--- config.mk ---
export PLATFORM = asap7
export DESIGN_NAME = mainfsm_flat
export DESIGN_NICKNAME = d
export VERILOG_FILES = /design/src/rtl/mainfsm_pkg.sv /design/src/rtl/mainfsm_if.sv /design/src/rtl/mainfsm_outdec.sv /design/src/rtl/mainfsm.sv /design/src/flat_wrapper.sv
export SDC_FILE = /design/constraint.sdc
export NUM_CORES = 1
export LEC_CHECK = 0
export ABC_CLOCK_PERIOD_IN_PS = 310
export BUFFER_PORTS_ARGS = -buffer_cell BUFx4_ASAP7_75t_R
export CAP_MARGIN = 25
export CORE_ASPECT_RATIO = 0.6
export CORE_MARGIN = 1.5
export CORE_UTILIZATION = 25
export CORNER = TC
export DETAILED_ROUTE_END_ITERATION = 8
export PLACE_DENSITY = 0.54
export SLEW_MARGIN = 20
export SYNTH_ARGS = -nofsm -noshare
export SYNTH_HDL_FRONTEND = slang
export SYNTH_SLANG_ARGS = --single-unit
--- constraint.sdc ---
# times in ps, capacitances in fF
create_clock -name clk -period 310 [get_ports clk]
set_input_delay 31 -clock clk [delete_from_list [all_inputs] [get_ports clk]]
set_output_delay 31 -clock clk [all_outputs]
set_load 1 [all_outputs]
--- src/rtl/mainfsm_pkg.sv ---
// Shared encodings for the multicycle control FSM: state codes, datapath mux selects, control bundle.
package mainfsm_pkg;

  localparam logic [3:0] S_FETCH    = 4'd0;
  localparam logic [3:0] S_DECODE   = 4'd1;
  localparam logic [3:0] S_MEMADR   = 4'd2;
  localparam logic [3:0] S_MEMREAD  = 4'd3;
  localparam logic [3:0] S_MEMWB    = 4'd4;
  localparam logic [3:0] S_MEMWRITE = 4'd5;
  localparam logic [3:0] S_IDXWB    = 4'd6;
  localparam logic [3:0] S_EXECUTER = 4'd7;
  localparam logic [3:0] S_EXECUTEI = 4'd8;
  localparam logic [3:0] S_ALUWB    = 4'd9;
  localparam logic [3:0] S_ALUWB2   = 4'd10;
  localparam logic [3:0] S_BRANCH   = 4'd11;

  localparam logic [1:0] SRCA_REG = 2'b00;
  localparam logic [1:0] SRCA_PC  = 2'b01;
  localparam logic [1:0] SRCA_PC8 = 2'b10;

  localparam logic [1:0] SRCB_REG  = 2'b00;
  localparam logic [1:0] SRCB_IMM  = 2'b01;
  localparam logic [1:0] SRCB_FOUR = 2'b10;

  localparam logic [1:0] RES_ALUOUT = 2'b00;
  localparam logic [1:0] RES_RDATA  = 2'b01;
  localparam logic [1:0] RES_ALU    = 2'b10;
  localparam logic [1:0] RES_PRODHI = 2'b11;

  localparam logic [1:0] OP_MEM    = 2'b01;
  localparam logic [1:0] OP_BRANCH = 2'b10;

  typedef struct packed {
    logic       mem_req;
    logic       mem_w;
    logic       adr_src;
    logic       ir_write;
    logic       next_pc;
    logic       reg_w;
    logic       branch;
    logic       alu_op;
    logic       wr_sel;
    logic [1:0] alu_src_a;
    logic [1:0] alu_src_b;
    logic [1:0] result_src;
  } ctrl_t;

endpackage

--- src/rtl/mainfsm_if.sv ---
// Memory handshake between the control FSM (master) and the memory port (slave).
interface mainfsm_if;
  logic MemReady;
  logic MemReq;
  logic MemW;
  logic AdrSrc;

  modport master (input MemReady, output MemReq, output MemW, output AdrSrc);
  modport slave  (output MemReady, input MemReq, input MemW, input AdrSrc);
endinterface

--- src/rtl/mainfsm_outdec.sv ---
// Combinational state -> control decode; ALUWB2 decode exists only with MAINFSM_LONG_MUL_EN.
module mainfsm_outdec
  import mainfsm_pkg::*;
(
  input  logic [3:0] state,
  input  logic       rst_n,
  input  logic       mem_ready,
  input  logic       no_write,
  output ctrl_t      ctrl
);

  always_comb begin
    ctrl = '0;
    case (state)
      S_FETCH: begin
        ctrl.mem_req    = 1'b1;
        ctrl.alu_src_a  = SRCA_PC;
        ctrl.alu_src_b  = SRCB_FOUR;
        ctrl.result_src = RES_ALU;
        // Instruction latch and PC bump are held off while reset is asserted.
        ctrl.ir_write   = mem_ready & rst_n;
        ctrl.next_pc    = mem_ready & rst_n;
      end
      S_DECODE: begin
        ctrl.alu_src_a  = SRCA_PC;
        ctrl.alu_src_b  = SRCB_FOUR;
        ctrl.result_src = RES_ALU;
      end
      S_MEMADR: ctrl.alu_src_b = SRCB_IMM;
      S_MEMREAD: begin
        ctrl.mem_req = 1'b1;
        ctrl.adr_src = 1'b1;
      end
      S_MEMWRITE: begin
        ctrl.mem_req = 1'b1;
        ctrl.mem_w   = 1'b1;
        ctrl.adr_src = 1'b1;
      end
      S_MEMWB: begin
        ctrl.result_src = RES_RDATA;
        ctrl.reg_w      = 1'b1;
      end
      S_IDXWB: begin
        ctrl.alu_src_b  = SRCB_IMM;
        ctrl.result_src = RES_ALU;
        ctrl.reg_w      = 1'b1;
        ctrl.wr_sel     = 1'b1;
      end
      S_EXECUTER: begin
        ctrl.alu_op    = 1'b1;
        ctrl.alu_src_b = SRCB_REG;
      end
      S_EXECUTEI: begin
        ctrl.alu_op    = 1'b1;
        ctrl.alu_src_b = SRCB_IMM;
      end
      S_ALUWB: begin
        ctrl.result_src = RES_ALUOUT;
        ctrl.reg_w      = ~no_write;
      end
`ifdef MAINFSM_LONG_MUL_EN
      S_ALUWB2: begin
        ctrl.result_src = RES_PRODHI;
        ctrl.reg_w      = 1'b1;
        ctrl.wr_sel     = 1'b1;
      end
`endif
      S_BRANCH: begin
        ctrl.alu_src_a  = SRCA_PC8;
        ctrl.alu_src_b  = SRCB_IMM;
        ctrl.result_src = RES_ALU;
        ctrl.branch     = 1'b1;
      end
      default: ;
    endcase
  end

endmodule

--- src/rtl/mainfsm.sv ---
// Multicycle main control FSM (Moore). Define MAINFSM_LONG_MUL_EN to enable the ALUWB2
// second-writeback state for long multiplies.
module mainfsm
  import mainfsm_pkg::*;
(
  input  logic       clk,
  input  logic       reset,
  input  logic [1:0] Op,
  input  logic [5:0] Funct,
  input  logic       Reg2W,
  input  logic       PreIndex,
  input  logic       NoWrite,
  mainfsm_if.master  mem,
  output logic       IRWrite,
  output logic       NextPC,
  output logic       RegW,
  output logic       Branch,
  output logic       ALUOp,
  output logic       WrSel,
  output logic [1:0] ALUSrcA,
  output logic [1:0] ALUSrcB,
  output logic [1:0] ResultSrc,
  output logic [3:0] State
);

  logic [3:0] state_d, state_q;
  ctrl_t      ctrl;

  always_comb begin
    state_d = state_q;
    case (state_q)
      S_FETCH:    if (mem.MemReady) state_d = S_DECODE;
      S_DECODE: begin
        case (Op)
          OP_MEM:    state_d = S_MEMADR;
          OP_BRANCH: state_d = S_BRANCH;
          default:   state_d = Funct[5] ? S_EXECUTEI : S_EXECUTER;
        endcase
      end
      S_MEMADR:   state_d = Funct[0] ? S_MEMREAD : S_MEMWRITE;
      S_MEMREAD:  if (mem.MemReady) state_d = S_MEMWB;
      S_MEMWRITE: if (mem.MemReady) state_d = PreIndex ? S_IDXWB : S_FETCH;
      S_MEMWB:    state_d = PreIndex ? S_IDXWB : S_FETCH;
      S_IDXWB:    state_d = S_FETCH;
      S_EXECUTER,
      S_EXECUTEI: state_d = S_ALUWB;
`ifdef MAINFSM_LONG_MUL_EN
      S_ALUWB:    state_d = Reg2W ? S_ALUWB2 : S_FETCH;
      S_ALUWB2:   state_d = S_FETCH;
`else
      S_ALUWB:    state_d = S_FETCH;
`endif
      S_BRANCH:   state_d = S_FETCH;
      default:    state_d = S_FETCH;
    endcase
  end

  always_ff @(posedge clk or negedge reset) begin
    if (!reset) state_q <= S_FETCH;
    else        state_q <= state_d;
  end

`ifndef MAINFSM_LONG_MUL_EN
  logic unused_reg2w;
  assign unused_reg2w = Reg2W;
`endif
  logic unused_funct;
  assign unused_funct = ^Funct[4:1];

  mainfsm_outdec u_outdec (
    .state     (state_q),
    .rst_n     (reset),
    .mem_ready (mem.MemReady),
    .no_write  (NoWrite),
    .ctrl      (ctrl)
  );

  assign mem.MemReq = ctrl.mem_req;
  assign mem.MemW   = ctrl.mem_w;
  assign mem.AdrSrc = ctrl.adr_src;
  assign IRWrite    = ctrl.ir_write;
  assign NextPC     = ctrl.next_pc;
  assign RegW       = ctrl.reg_w;
  assign Branch     = ctrl.branch;
  assign ALUOp      = ctrl.alu_op;
  assign WrSel      = ctrl.wr_sel;
  assign ALUSrcA    = ctrl.alu_src_a;
  assign ALUSrcB    = ctrl.alu_src_b;
  assign ResultSrc  = ctrl.result_src;
  assign State      = state_q;

endmodule
--- src/flat_wrapper.sv ---
// flat-port wrapper written by rule: the top's interface ports become plain ports
module mainfsm_flat import mainfsm_pkg::*;
  (clk, reset, Op, Funct, Reg2W, PreIndex, NoWrite, IRWrite, NextPC, RegW, Branch, ALUOp, WrSel, ALUSrcA, ALUSrcB, ResultSrc, State, mem_MemReady, mem_MemReq, mem_MemW, mem_AdrSrc);
  mainfsm_if mem_i ();
  input  logic clk;
  input  logic reset;
  input  logic [1:0] Op;
  input  logic [5:0] Funct;
  input  logic Reg2W;
  input  logic PreIndex;
  input  logic NoWrite;
  output logic IRWrite;
  output logic NextPC;
  output logic RegW;
  output logic Branch;
  output logic ALUOp;
  output logic WrSel;
  output logic [1:0] ALUSrcA;
  output logic [1:0] ALUSrcB;
  output logic [1:0] ResultSrc;
  output logic [3:0] State;
  input wire logic [$bits(mem_i.MemReady)-1:0] mem_MemReady;
  output wire logic [$bits(mem_i.MemReq)-1:0] mem_MemReq;
  output wire logic [$bits(mem_i.MemW)-1:0] mem_MemW;
  output wire logic [$bits(mem_i.AdrSrc)-1:0] mem_AdrSrc;
  assign mem_i.MemReady = mem_MemReady;
  assign mem_MemReq = mem_i.MemReq;
  assign mem_MemW = mem_i.MemW;
  assign mem_AdrSrc = mem_i.AdrSrc;
  mainfsm u_core (.clk(clk), .reset(reset), .Op(Op), .Funct(Funct), .Reg2W(Reg2W), .PreIndex(PreIndex), .NoWrite(NoWrite), .mem(mem_i), .IRWrite(IRWrite), .NextPC(NextPC), .RegW(RegW), .Branch(Branch), .ALUOp(ALUOp), .WrSel(WrSel), .ALUSrcA(ALUSrcA), .ALUSrcB(ALUSrcB), .ResultSrc(ResultSrc), .State(State));
endmodule
==> results.yml, run 1 <==
drt:
  drc: 0
  drt-total-wl_um: 199
  post_drt_via_cell_ratio: 5.677
  wl_per_cell_um: 1.531
  first_pass_iters: 2
  vias: 738
  ant_nets: 0
  drt_first_iter_violations: 26
global_routing:
  grt_max_degree: 14
  grt_use_m4_pct: 1.885
  m2_usage_pct: 8.072
  grt_pass1_vias: 703
  overflow: 0
  grt_pass1_wl_um: 323
  m3_usage_pct: 5.877
  grt_usage_pct: 3.478
  top_usage_layer: "M2"
clock_tree:
  h-tree-depth: 1
  cts.reportedPaths.clkPinSlew_ps: 9
  clock-sinks: 4
  insertion_delay_ps: 34
  cts_resized: 0
  cts_root_buffer: "BUFx2"
  cts_tree: "done"
  clk_path_buf_depth: 2
  cts_made_buffers: 3
min_path:
  hp-class: "primary input to asynchronous set/reset pin"
timing:
  fin_crit_sh_pct: 93.23
  clock_skew_ps: 1.331
  tns_ps: 0
  rsz0062_at_grt: "false"
  hold_viol_final: 0
  setup_viol: 0
  tightest_slew_ps: 107.4
  finalMaxSlewViolations: 0
  slew_headroom_pct: 66.43
  postLayoutSetupSlackWorst_ps: 20.98
  holdWs_ps: 8.840
  max_freq_mhz: 3460
  period_needed_ps: 289.0
yosys:
  ys_seq_area_share_pct: 19.37
  ys_top_cells_by_area: "DFFASRHQNx1 (19%), AND3x1 (17%), OA21x2 (9.1%)"
  syn_area_um2: 7.829
  synthFlopType: "DFFASRHQNx1"
  synth_cell_type_count: 23
  async_flop_share_pct: 100.0
  synth.ff_latch_count: 4
  post_synth.cell_area_avg_um2: 0.1072
  synth_area_leader_cell: "DFFASRHQNx1"
  yosys-top-cells-count: "AND3x1 (15), BUFx2 (7), OA21x2 (7)"
  yosysWarnings: 1
  syn_inst: 73
  synth_top_area_share_pct: 19.37
  synth_most_common_cell: "AND3x1"
setup_path:
  crit_path_cell_trace: "BUFx3 -> INVx4 -> AND3x1 -> AO21x1 -> AO21x1 -> BUFx4"
  cpMostUsedCell: "AO21x1"
  required_ps: 279
  endpoint_kind: "primary output"
  worstPathArrival_ps: 258
  crit_slowest_cell: "DFFASRHQNx1"
  crit_fanout: 9
  criticalPathCategory: "flip-flop to primary output"
  cpPeakStageDelay_ps: 84
  start_kind: "flip-flop"
final_layout:
  syn2layout_area_growth_pct: 43.77
  antennaDiodeCount: 0
  fillers: 162
  final_cell_area_um2: 11.26
  final_nets: 116
  drive_gt1_share_pct: 52.00
  largest_register_ffs: 4
placed_design:
  io_buffers: 27
  dp_hpwl_um: 166.2
  post_dp_cell_area_um2: 10.96
  place_ws_ps: 56.03
  place_congestion: 0.4574
die:
  num_rows: 15
  die_h_um: 7.334
  die_w_um: 10.22
  start_util_pct: 26.92
  core_area_um2: 29.09
  dieArea_um2: 74.98
  io_pins: 33
power:
  p_per_area_mw_per_mm2: 23430
  power.total_uw: 263.7
  p_leak_nw: 10.36
  peakVddDrop_uv: 2708
run_status:
  status: "completed"
flow_run:
  maxCapViolations: 0
[per-stage QoR]
stage | cells | util (%)
3_5_place_dp | 126 | 37.69
3_3_place_gp | 126 | 37.69
4_1_cts | 130 | 38.70
6_report | 130 | 38.70
5_1_grt | 130 | 38.70
2_1_floorplan | 76 | -
[path summary, 6_finish.rpt]
check	slack (ps)	end	cells after the start	startpoint
max	21	ResultSrc[1]	6	u_core.State[2]
min	9	u_core.State[2]	2	reset
min in group clk	51	u_core.State[3]	3	Funct[5]
max in group asynchronous	287	u_core.State[0]	2	reset
min reg2reg	96	u_core.State[0]	2	u_core.State[0]
max reg2reg	52	u_core.State[0]	5	u_core.State[2]
[critical path, delay by kind of cell, from the launching register on]
family | cells | cell delay [ps]
buffers and inverters | 3 | 78
DFF | 1 | 84
AOI/OAI and AO/OA | 2 | 34
and+or+nand+nor | 1 | 25
[where the power goes]
| group | total (mW) | internal, mW | switching [mW] |
|---|---|---|---|
| logic | 0.204 | 0.125 | 0.0783 |
| clock network | 0.0154 | 0.00971 | 0.00573 |
| registers | 0.0445 | 0.0253 | 0.0191 |
| total | 0.264 | 0.160 | 0.103 |
[cell usage in the layout, fill, tap and decap left out, drive strengths merged]
cell type,n
TIEHI,4
INV,9
AND3,15
OA211,2
DFFASRHQN,4
OR3,2
NOR2,1
OA21,7
AO21,6
BUF,34
NAND2,4
AND2,3
AND4,4
AND5,1
OR4,1
XNOR2,2
XOR2,1
[cell families after synthesis]
family          synth area share (%)
xor+xnor                       6.331
flops                          19.37
simple gates                   37.43
other cells                   0.5587
buf+inv                        17.50
compound gates                 18.81
[layer usage]
layer	vias up	wire [um]	part of all wire, %
M1	295	-	-
M2	386	87	44
M3	44	79	40
M4	13	23	12
M5	0	9	4.5
M6	0	0	0
M7	-	0	0
[final cells by class]
type | instances | area [um2] | area share (%)
Clock buffer | 3 | 0.2187 | 1.943
Inverter | 9 | 0.4811 | 4.275
Multi-Input combinational cell | 49 | 4.899 | 43.52
Sequential cell | 4 | 1.516 | 13.47
Tap cell | 30 | 0.8748 | 7.772
Tie cell | 4 | 0.1750 | 1.554
Timing Repair Buffer | 31 | 3.091 | 27.46
[repair_timing]
item	in CTS	in global routing
endpoints found under the setup margin	0	0
hold endpoints to repair	4	0
setup buffers	0	0
hold buffers	1	0
No activity file was read; power rests on OpenSTA's default activity.
==> run 2, diff against run 1 <==
--- a/config.mk
+++ b/config.mk
@@ -7,5 +7,4 @@
 export LEC_CHECK = 0
 export ABC_CLOCK_PERIOD_IN_PS = 310
-export BUFFER_PORTS_ARGS = -buffer_cell BUFx4_ASAP7_75t_R
 export CAP_MARGIN = 25
 export CORE_ASPECT_RATIO = 0.6
@@ -14,5 +13,6 @@
 export CORNER = TC
 export DETAILED_ROUTE_END_ITERATION = 8
-export PLACE_DENSITY = 0.54
+export DONT_BUFFER_PORTS = 1
+export PLACE_DENSITY = 0.45
 export SLEW_MARGIN = 20
 export SYNTH_ARGS = -nofsm -noshare
==> constraint.sdc (replaced) <==
# times in ps, capacitances in fF
create_clock -name clk -period 310 [get_ports clk]
set_input_delay 31 -clock clk [delete_from_list [all_inputs] [get_ports clk]]
set_output_delay 31 -clock clk [all_outputs]
set_load 2 [all_outputs]
==> run 2 against run 1 <==
- power is 15% lower
- critical path depth down 2
- global-route usage is 0.27 points lower
- clock power barely moved
- via count down 15%
- die area is the same
- highest routed layer unchanged
==> results.yml, run 2 (same netlist as run 1, synthesis figures left out) <==
global_routing:
  grt_pass1_wl_um: 285
  grt_usage_pct: 3.212
  grt_max_degree: 17
  overflow: 0
  grt_pass1_vias: 550
placed_design:
  io_buffers: 0
  post_dp_cell_area_um2: 8.296
  dp_cells: 100
  place_congestion: 0.4600
  dp_hpwl_um: 154.6
  place_ws_ps: 50.96
min_path:
  hp-class: "primary input to asynchronous set/reset pin"
final_layout:
  layout_commonest_cell: "AND3x1"
  fin_cells: 105
  finish.utilization_pct: 29.77
  final_nets: 91
  syn2layout_area_growth_pct: 10.62
  final_cell_area_um2: 8.661
  drive_gt1_share_pct: 36.00
  antennaDiodeCount: 0
  largest_register_ffs: 4
  most-common-layout-cells: "AND3x1 (15), OA21x2 (7), AO21x1 (6)"
clock_tree:
  cts_setup_buffers: 0
  cts.reportedPaths.clkPinSlew_ps: 9
  cts_tree: "done"
  insertion_delay_ps: 34
  clk_path_buf_depth: 2
  cts_made_buffers: 3
  clock-sinks: 4
  cts_resized: 0
  h-tree-depth: 1
  cts_root_buffer: "BUFx2"
die:
  start_util_pct: 26.92
  die_h_um: 7.334
  core_area_um2: 29.09
  dieArea_um2: 74.98
  num_rows: 15
  die_w_um: 10.22
  io_pins: 33
setup_path:
  crit_slowest_cell: "DFFASRHQNx1"
  path_delay_family: "flip-flops"
  required_ps: 279
  endpoint_kind: "primary output"
  start_kind: "flip-flop"
  criticalPathCategory: "flip-flop to primary output"
  worstPathArrival_ps: 256
  crit_buf_inv: 1
  crit_path_cell_trace: "BUFx3 -> NOR2x1 -> AND3x1 -> AO21x1"
  crit_fanout: 8
  worst-r2r-setup-slack_ps: 48
  cpPeakStageDelay_ps: 87
drt:
  m2_length_um: 82
  drc: 0
  vias: 630
  drt-total-wl_um: 196
  ant_nets: 0
  drt_first_iter_violations: 10
  wl_m3_um: 70
  m4_wirelength_um: 22
  wl_per_cell_um: 1.867
  post_drt_via_cell_ratio: 6.000
  first_pass_iters: 2
timing:
  postLayoutSetupSlackWorst_ps: 22.69
  rsz0062_at_grt: "false"
  period_needed_ps: 287.3
  clock_skew_ps: 1.047
  fin_crit_sh_pct: 92.68
  slew_headroom_pct: 75.22
  setup_viol: 0
  tightest_slew_ps: 79.30
  hold_viol_final: 0
  holdWs_ps: 4.815
  tns_ps: 0
  max_freq_mhz: 3481
  finalMaxSlewViolations: 0
run_status:
  status: "completed"
flow_run:
  maxCapViolations: 0
power:
  peakVddDrop_uv: 2878
  p_leak_nw: 6.429
  p_per_area_mw_per_mm2: 25810
  power.total_uw: 223.6
## run 2: cell count changes in the layout (fill, tap and decap cells not counted), sizes merged
cell,previous run,this run
BUF,34,9
## run 2: where the power goes
part | switching, mW | total [mW] | internal [mW]
clock network | 0.00571 | 0.0154 | 0.00971
registers | 0.00929 | 0.0346 | 0.0253
logic | 0.0921 | 0.174 | 0.0814
total | 0.107 | 0.224 | 0.116
## run 2: per-layer routing
metal | vias to the layer above | part of all wire, % | track usage (%)
M2 | 322 | 42 | 7.436
M7 | - | 0 | 0
M4 | 19 | 11 | 2.273
M6 | 0 | 0 | 0
M5 | 0 | 9.7 | 1.786
M3 | 44 | 36 | 4.551
M1 | 245 | - | -
## run 2: repair_timing
item | CTS | global route
hold buffers | 2 | 0
endpoints found under the setup margin | 0 | 0
hold endpoints to repair | 4 | 0
## run 2: path summary, 6_finish.rpt
check	from	end	cells past startpoint
setup / recovery	u_core.State[0]	ResultSrc[1]	4
hold / removal	reset	u_core.State[3]	2
setup reg to reg	u_core.State[0]	u_core.State[2]	5
hold reg to reg	u_core.State[0]	u_core.State[0]	2
max in group asynchronous	reset	u_core.State[0]	2
min in group clk	Funct[5]	u_core.State[3]	2
## run 2: worst register-to-register path: stages, from the launching register on
cell	delay [ps]
DFFASRHQNx1	87
INVx2	39
AND4x1	47
AND3x1	32
OR3x1	20
AND2x4	19
## run 2: area by class of cell
cell class / instances / area, um2
inverters: 9 / 0.4811
flip-flops and latches: 4 / 1.516
repair buffers: 6 / 0.4957
multi-input cells: 49 / 4.899
clock buffers: 3 / 0.2187
well taps: 30 / 0.8748
tie cells: 4 / 0.1750
fillers: 153 / 20.43
==> run 3, diff against run 2 <==
PLACE_DENSITY = default   (was 0.45)
==> run 3 against run 2 <==
- clock power about the same
- sequential share of layout area increased by 0.18 points
- core utilization decreased by 0.30 points
- via count increased by 1.3%
- final area decreased by 1.0%
- clock-buffer cell count unchanged
- final cell count decreased by 0.95%
- critical endpoint unchanged
- largest cell class unchanged
- highest routed layer unchanged
==> results.yml, run 3 (same netlist as run 1, synthesis figures left out) <==
run_status:
  status: "completed"
flow_run:
  maxCapViolations: 0
die:
  dieArea_um2: 74.98
  die_w_um: 10.22
  num_rows: 15
  start_util_pct: 26.92
  io_pins: 33
  core_area_um2: 29.09
  die_h_um: 7.334
final_layout:
  most-common-layout-cells: "AND3x1 (15), OA21x2 (7), AO21x1 (6)"
  antennaDiodeCount: 0
  fin_cells: 104
  largest_register_ffs: 4
  seq_area_um2: 1.516
  final_nets: 90
  multi_input_area_um2: 4.899
  fillers: 154
  drive_gt1_share_pct: 35.14
  layout_commonest_cell: "AND3x1"
  syn2layout_area_growth_pct: 9.504
power:
  p_leak_nw: 6.276
  p_per_area_mw_per_mm2: 25820
  p_clk_share_pct: 7.0
  combPwrFrac_pct: 76.4
  switching_power_uw: 106.1
  power_frac_seq_pct: 16.6
  internal_power_uw: 115.2
  switching_share_pct: 47.94
  peakVddDrop_uv: 2812
timing:
  max_freq_mhz: 3516
  finalMaxSlewViolations: 0
  slew_headroom_pct: 67.45
  setup_viol: 0
  tightest_slew_ps: 104.2
  tns_ps: 0
  fin_crit_sh_pct: 91.75
  rsz0062_at_grt: "false"
  period_needed_ps: 284.4
  hold_viol_final: 0
  clock_skew_ps: 1.107
  postLayoutSetupSlackWorst_ps: 25.58
setup_path:
  path_delay_family: "flip-flops"
  crit_path_cell_trace: "BUFx3 -> NOR2x1 -> AND3x1 -> AO21x1"
  crit_buf_inv: 1
  required_ps: 279
  r2r-start: "u_core.State[3]"
  worst-r2r-setup-slack_ps: 49
  worstPathArrival_ps: 253
  r2r-end: "u_core.State[0]"
  cp-startpoint: "u_core.State[0]"
  rr_worst_depth: 5
  cpPeakStageDelay_ps: 86
  crit_slowest_cell: "DFFASRHQNx1"
  crit_fanout: 8
  endpoint_kind: "primary output"
  criticalPathCategory: "flip-flop to primary output"
  start_kind: "flip-flop"
clock_tree:
  cts.reportedPaths.clkPinSlew_ps: 9
  cts_resized: 0
  cts_tree: "done"
  clock-sinks: 4
  cts_setup_buffers: 0
  h-tree-depth: 1
  cts_made_buffers: 3
  insertion_delay_ps: 34
  cts_root_buffer: "BUFx2"
  clk_path_buf_depth: 2
global_routing:
  grt_pass1_wl_um: 262
  grt_max_degree: 17
  grt_usage_pct: 2.965
  grt_pass1_vias: 535
  overflow: 0
min_path:
  hp-class: "primary input to asynchronous set/reset pin"
drt:
  drc: 0
  vias: 638
  drt_first_iter_violations: 4
  wl_per_cell_um: 1.750
  post_drt_via_cell_ratio: 6.135
  m4_wirelength_um: 24
  m2_length_um: 74
  drt-total-wl_um: 182
  wl_m3_um: 66
  first_pass_iters: 2
  ant_nets: 0
placed_design:
  io_buffers: 0
  dp_hpwl_um: 150.2
  place_congestion: 0.4723
  place_ws_ps: 49.89
  dp_cells: 99
[run 3: final cells by class]
class	instances	area share, %
timing repair buffer	5	4.762
inverter	9	5.612
tap	30	10.20
tie	4	2.041
sequential	4	17.69
multi-input combinational	49	57.14
clock buffer	3	2.551
[run 3: worst reg2reg max path: cells and delay by family (launching register included)]
kind,cells,stage delay (ps)
AOI/OAI and AO/OA,2,51
buffers and inverters,1,38
DFF,1,97
and+or+nand+nor,2,59
[run 3: routing by layer]
metal / global-route usage [%] / up-vias / share of wire (%)
M1: - / 243 / -
M3: 4.419 / 63 / 36
M6: 0 / 0 / 0
M5: 1.429 / 0 / 9.3
M7: 0 / - / 0
M4: 1.996 / 16 / 13
M2: 6.891 / 316 / 41
[run 3: power groups by stage]
stage	clock network, mW	registers [mW]	logic (mW)
final	0.0154	0.0368	0.169
after global routing	0.0169	0.0379	0.177
after CTS	0.0157	0.0370	0.171
after detailed placement	0	0.0372	0.170
after global placement	0	0.0370	0.169
after floorplan	0	0.0346	0.171
[run 3: worst max path at each step]
| stage | endpoint | slack [ps] | cells past startpoint |
|---|---|---|---|
| floorplan | u_core.State[2] | 74 | 6 |
| global placement | u_core.State[0] | 49 | 5 |
| detailed placement | u_core.State[0] | 50 | 5 |
| CTS | ResultSrc[1] | 23 | 4 |
| global route | ResultSrc[1] | 14 | 4 |
| finish | ResultSrc[1] | 26 | 4 |
[run 3: stage by stage]
stage          cell area, um2  hold slack [ps]  utilization, %  total power, mW
3_5_place_dp            8.209            9.984           28.22           0.2073
5_1_grt                 8.573            2.780           29.47           0.2321
3_3_place_gp            8.209            9.998           28.22           0.2059
6_report                8.573            4.470           29.47           0.2214
4_1_cts                 8.573            4.102           29.47           0.2239
2_1_floorplan           7.961            9.837               -           0.2057
[run 3: what timing repair did]
item / CTS / global route
hold endpoints to repair: 4 / 0
endpoints found under the setup margin: 0 / 0
hold buffers: 2 / 0
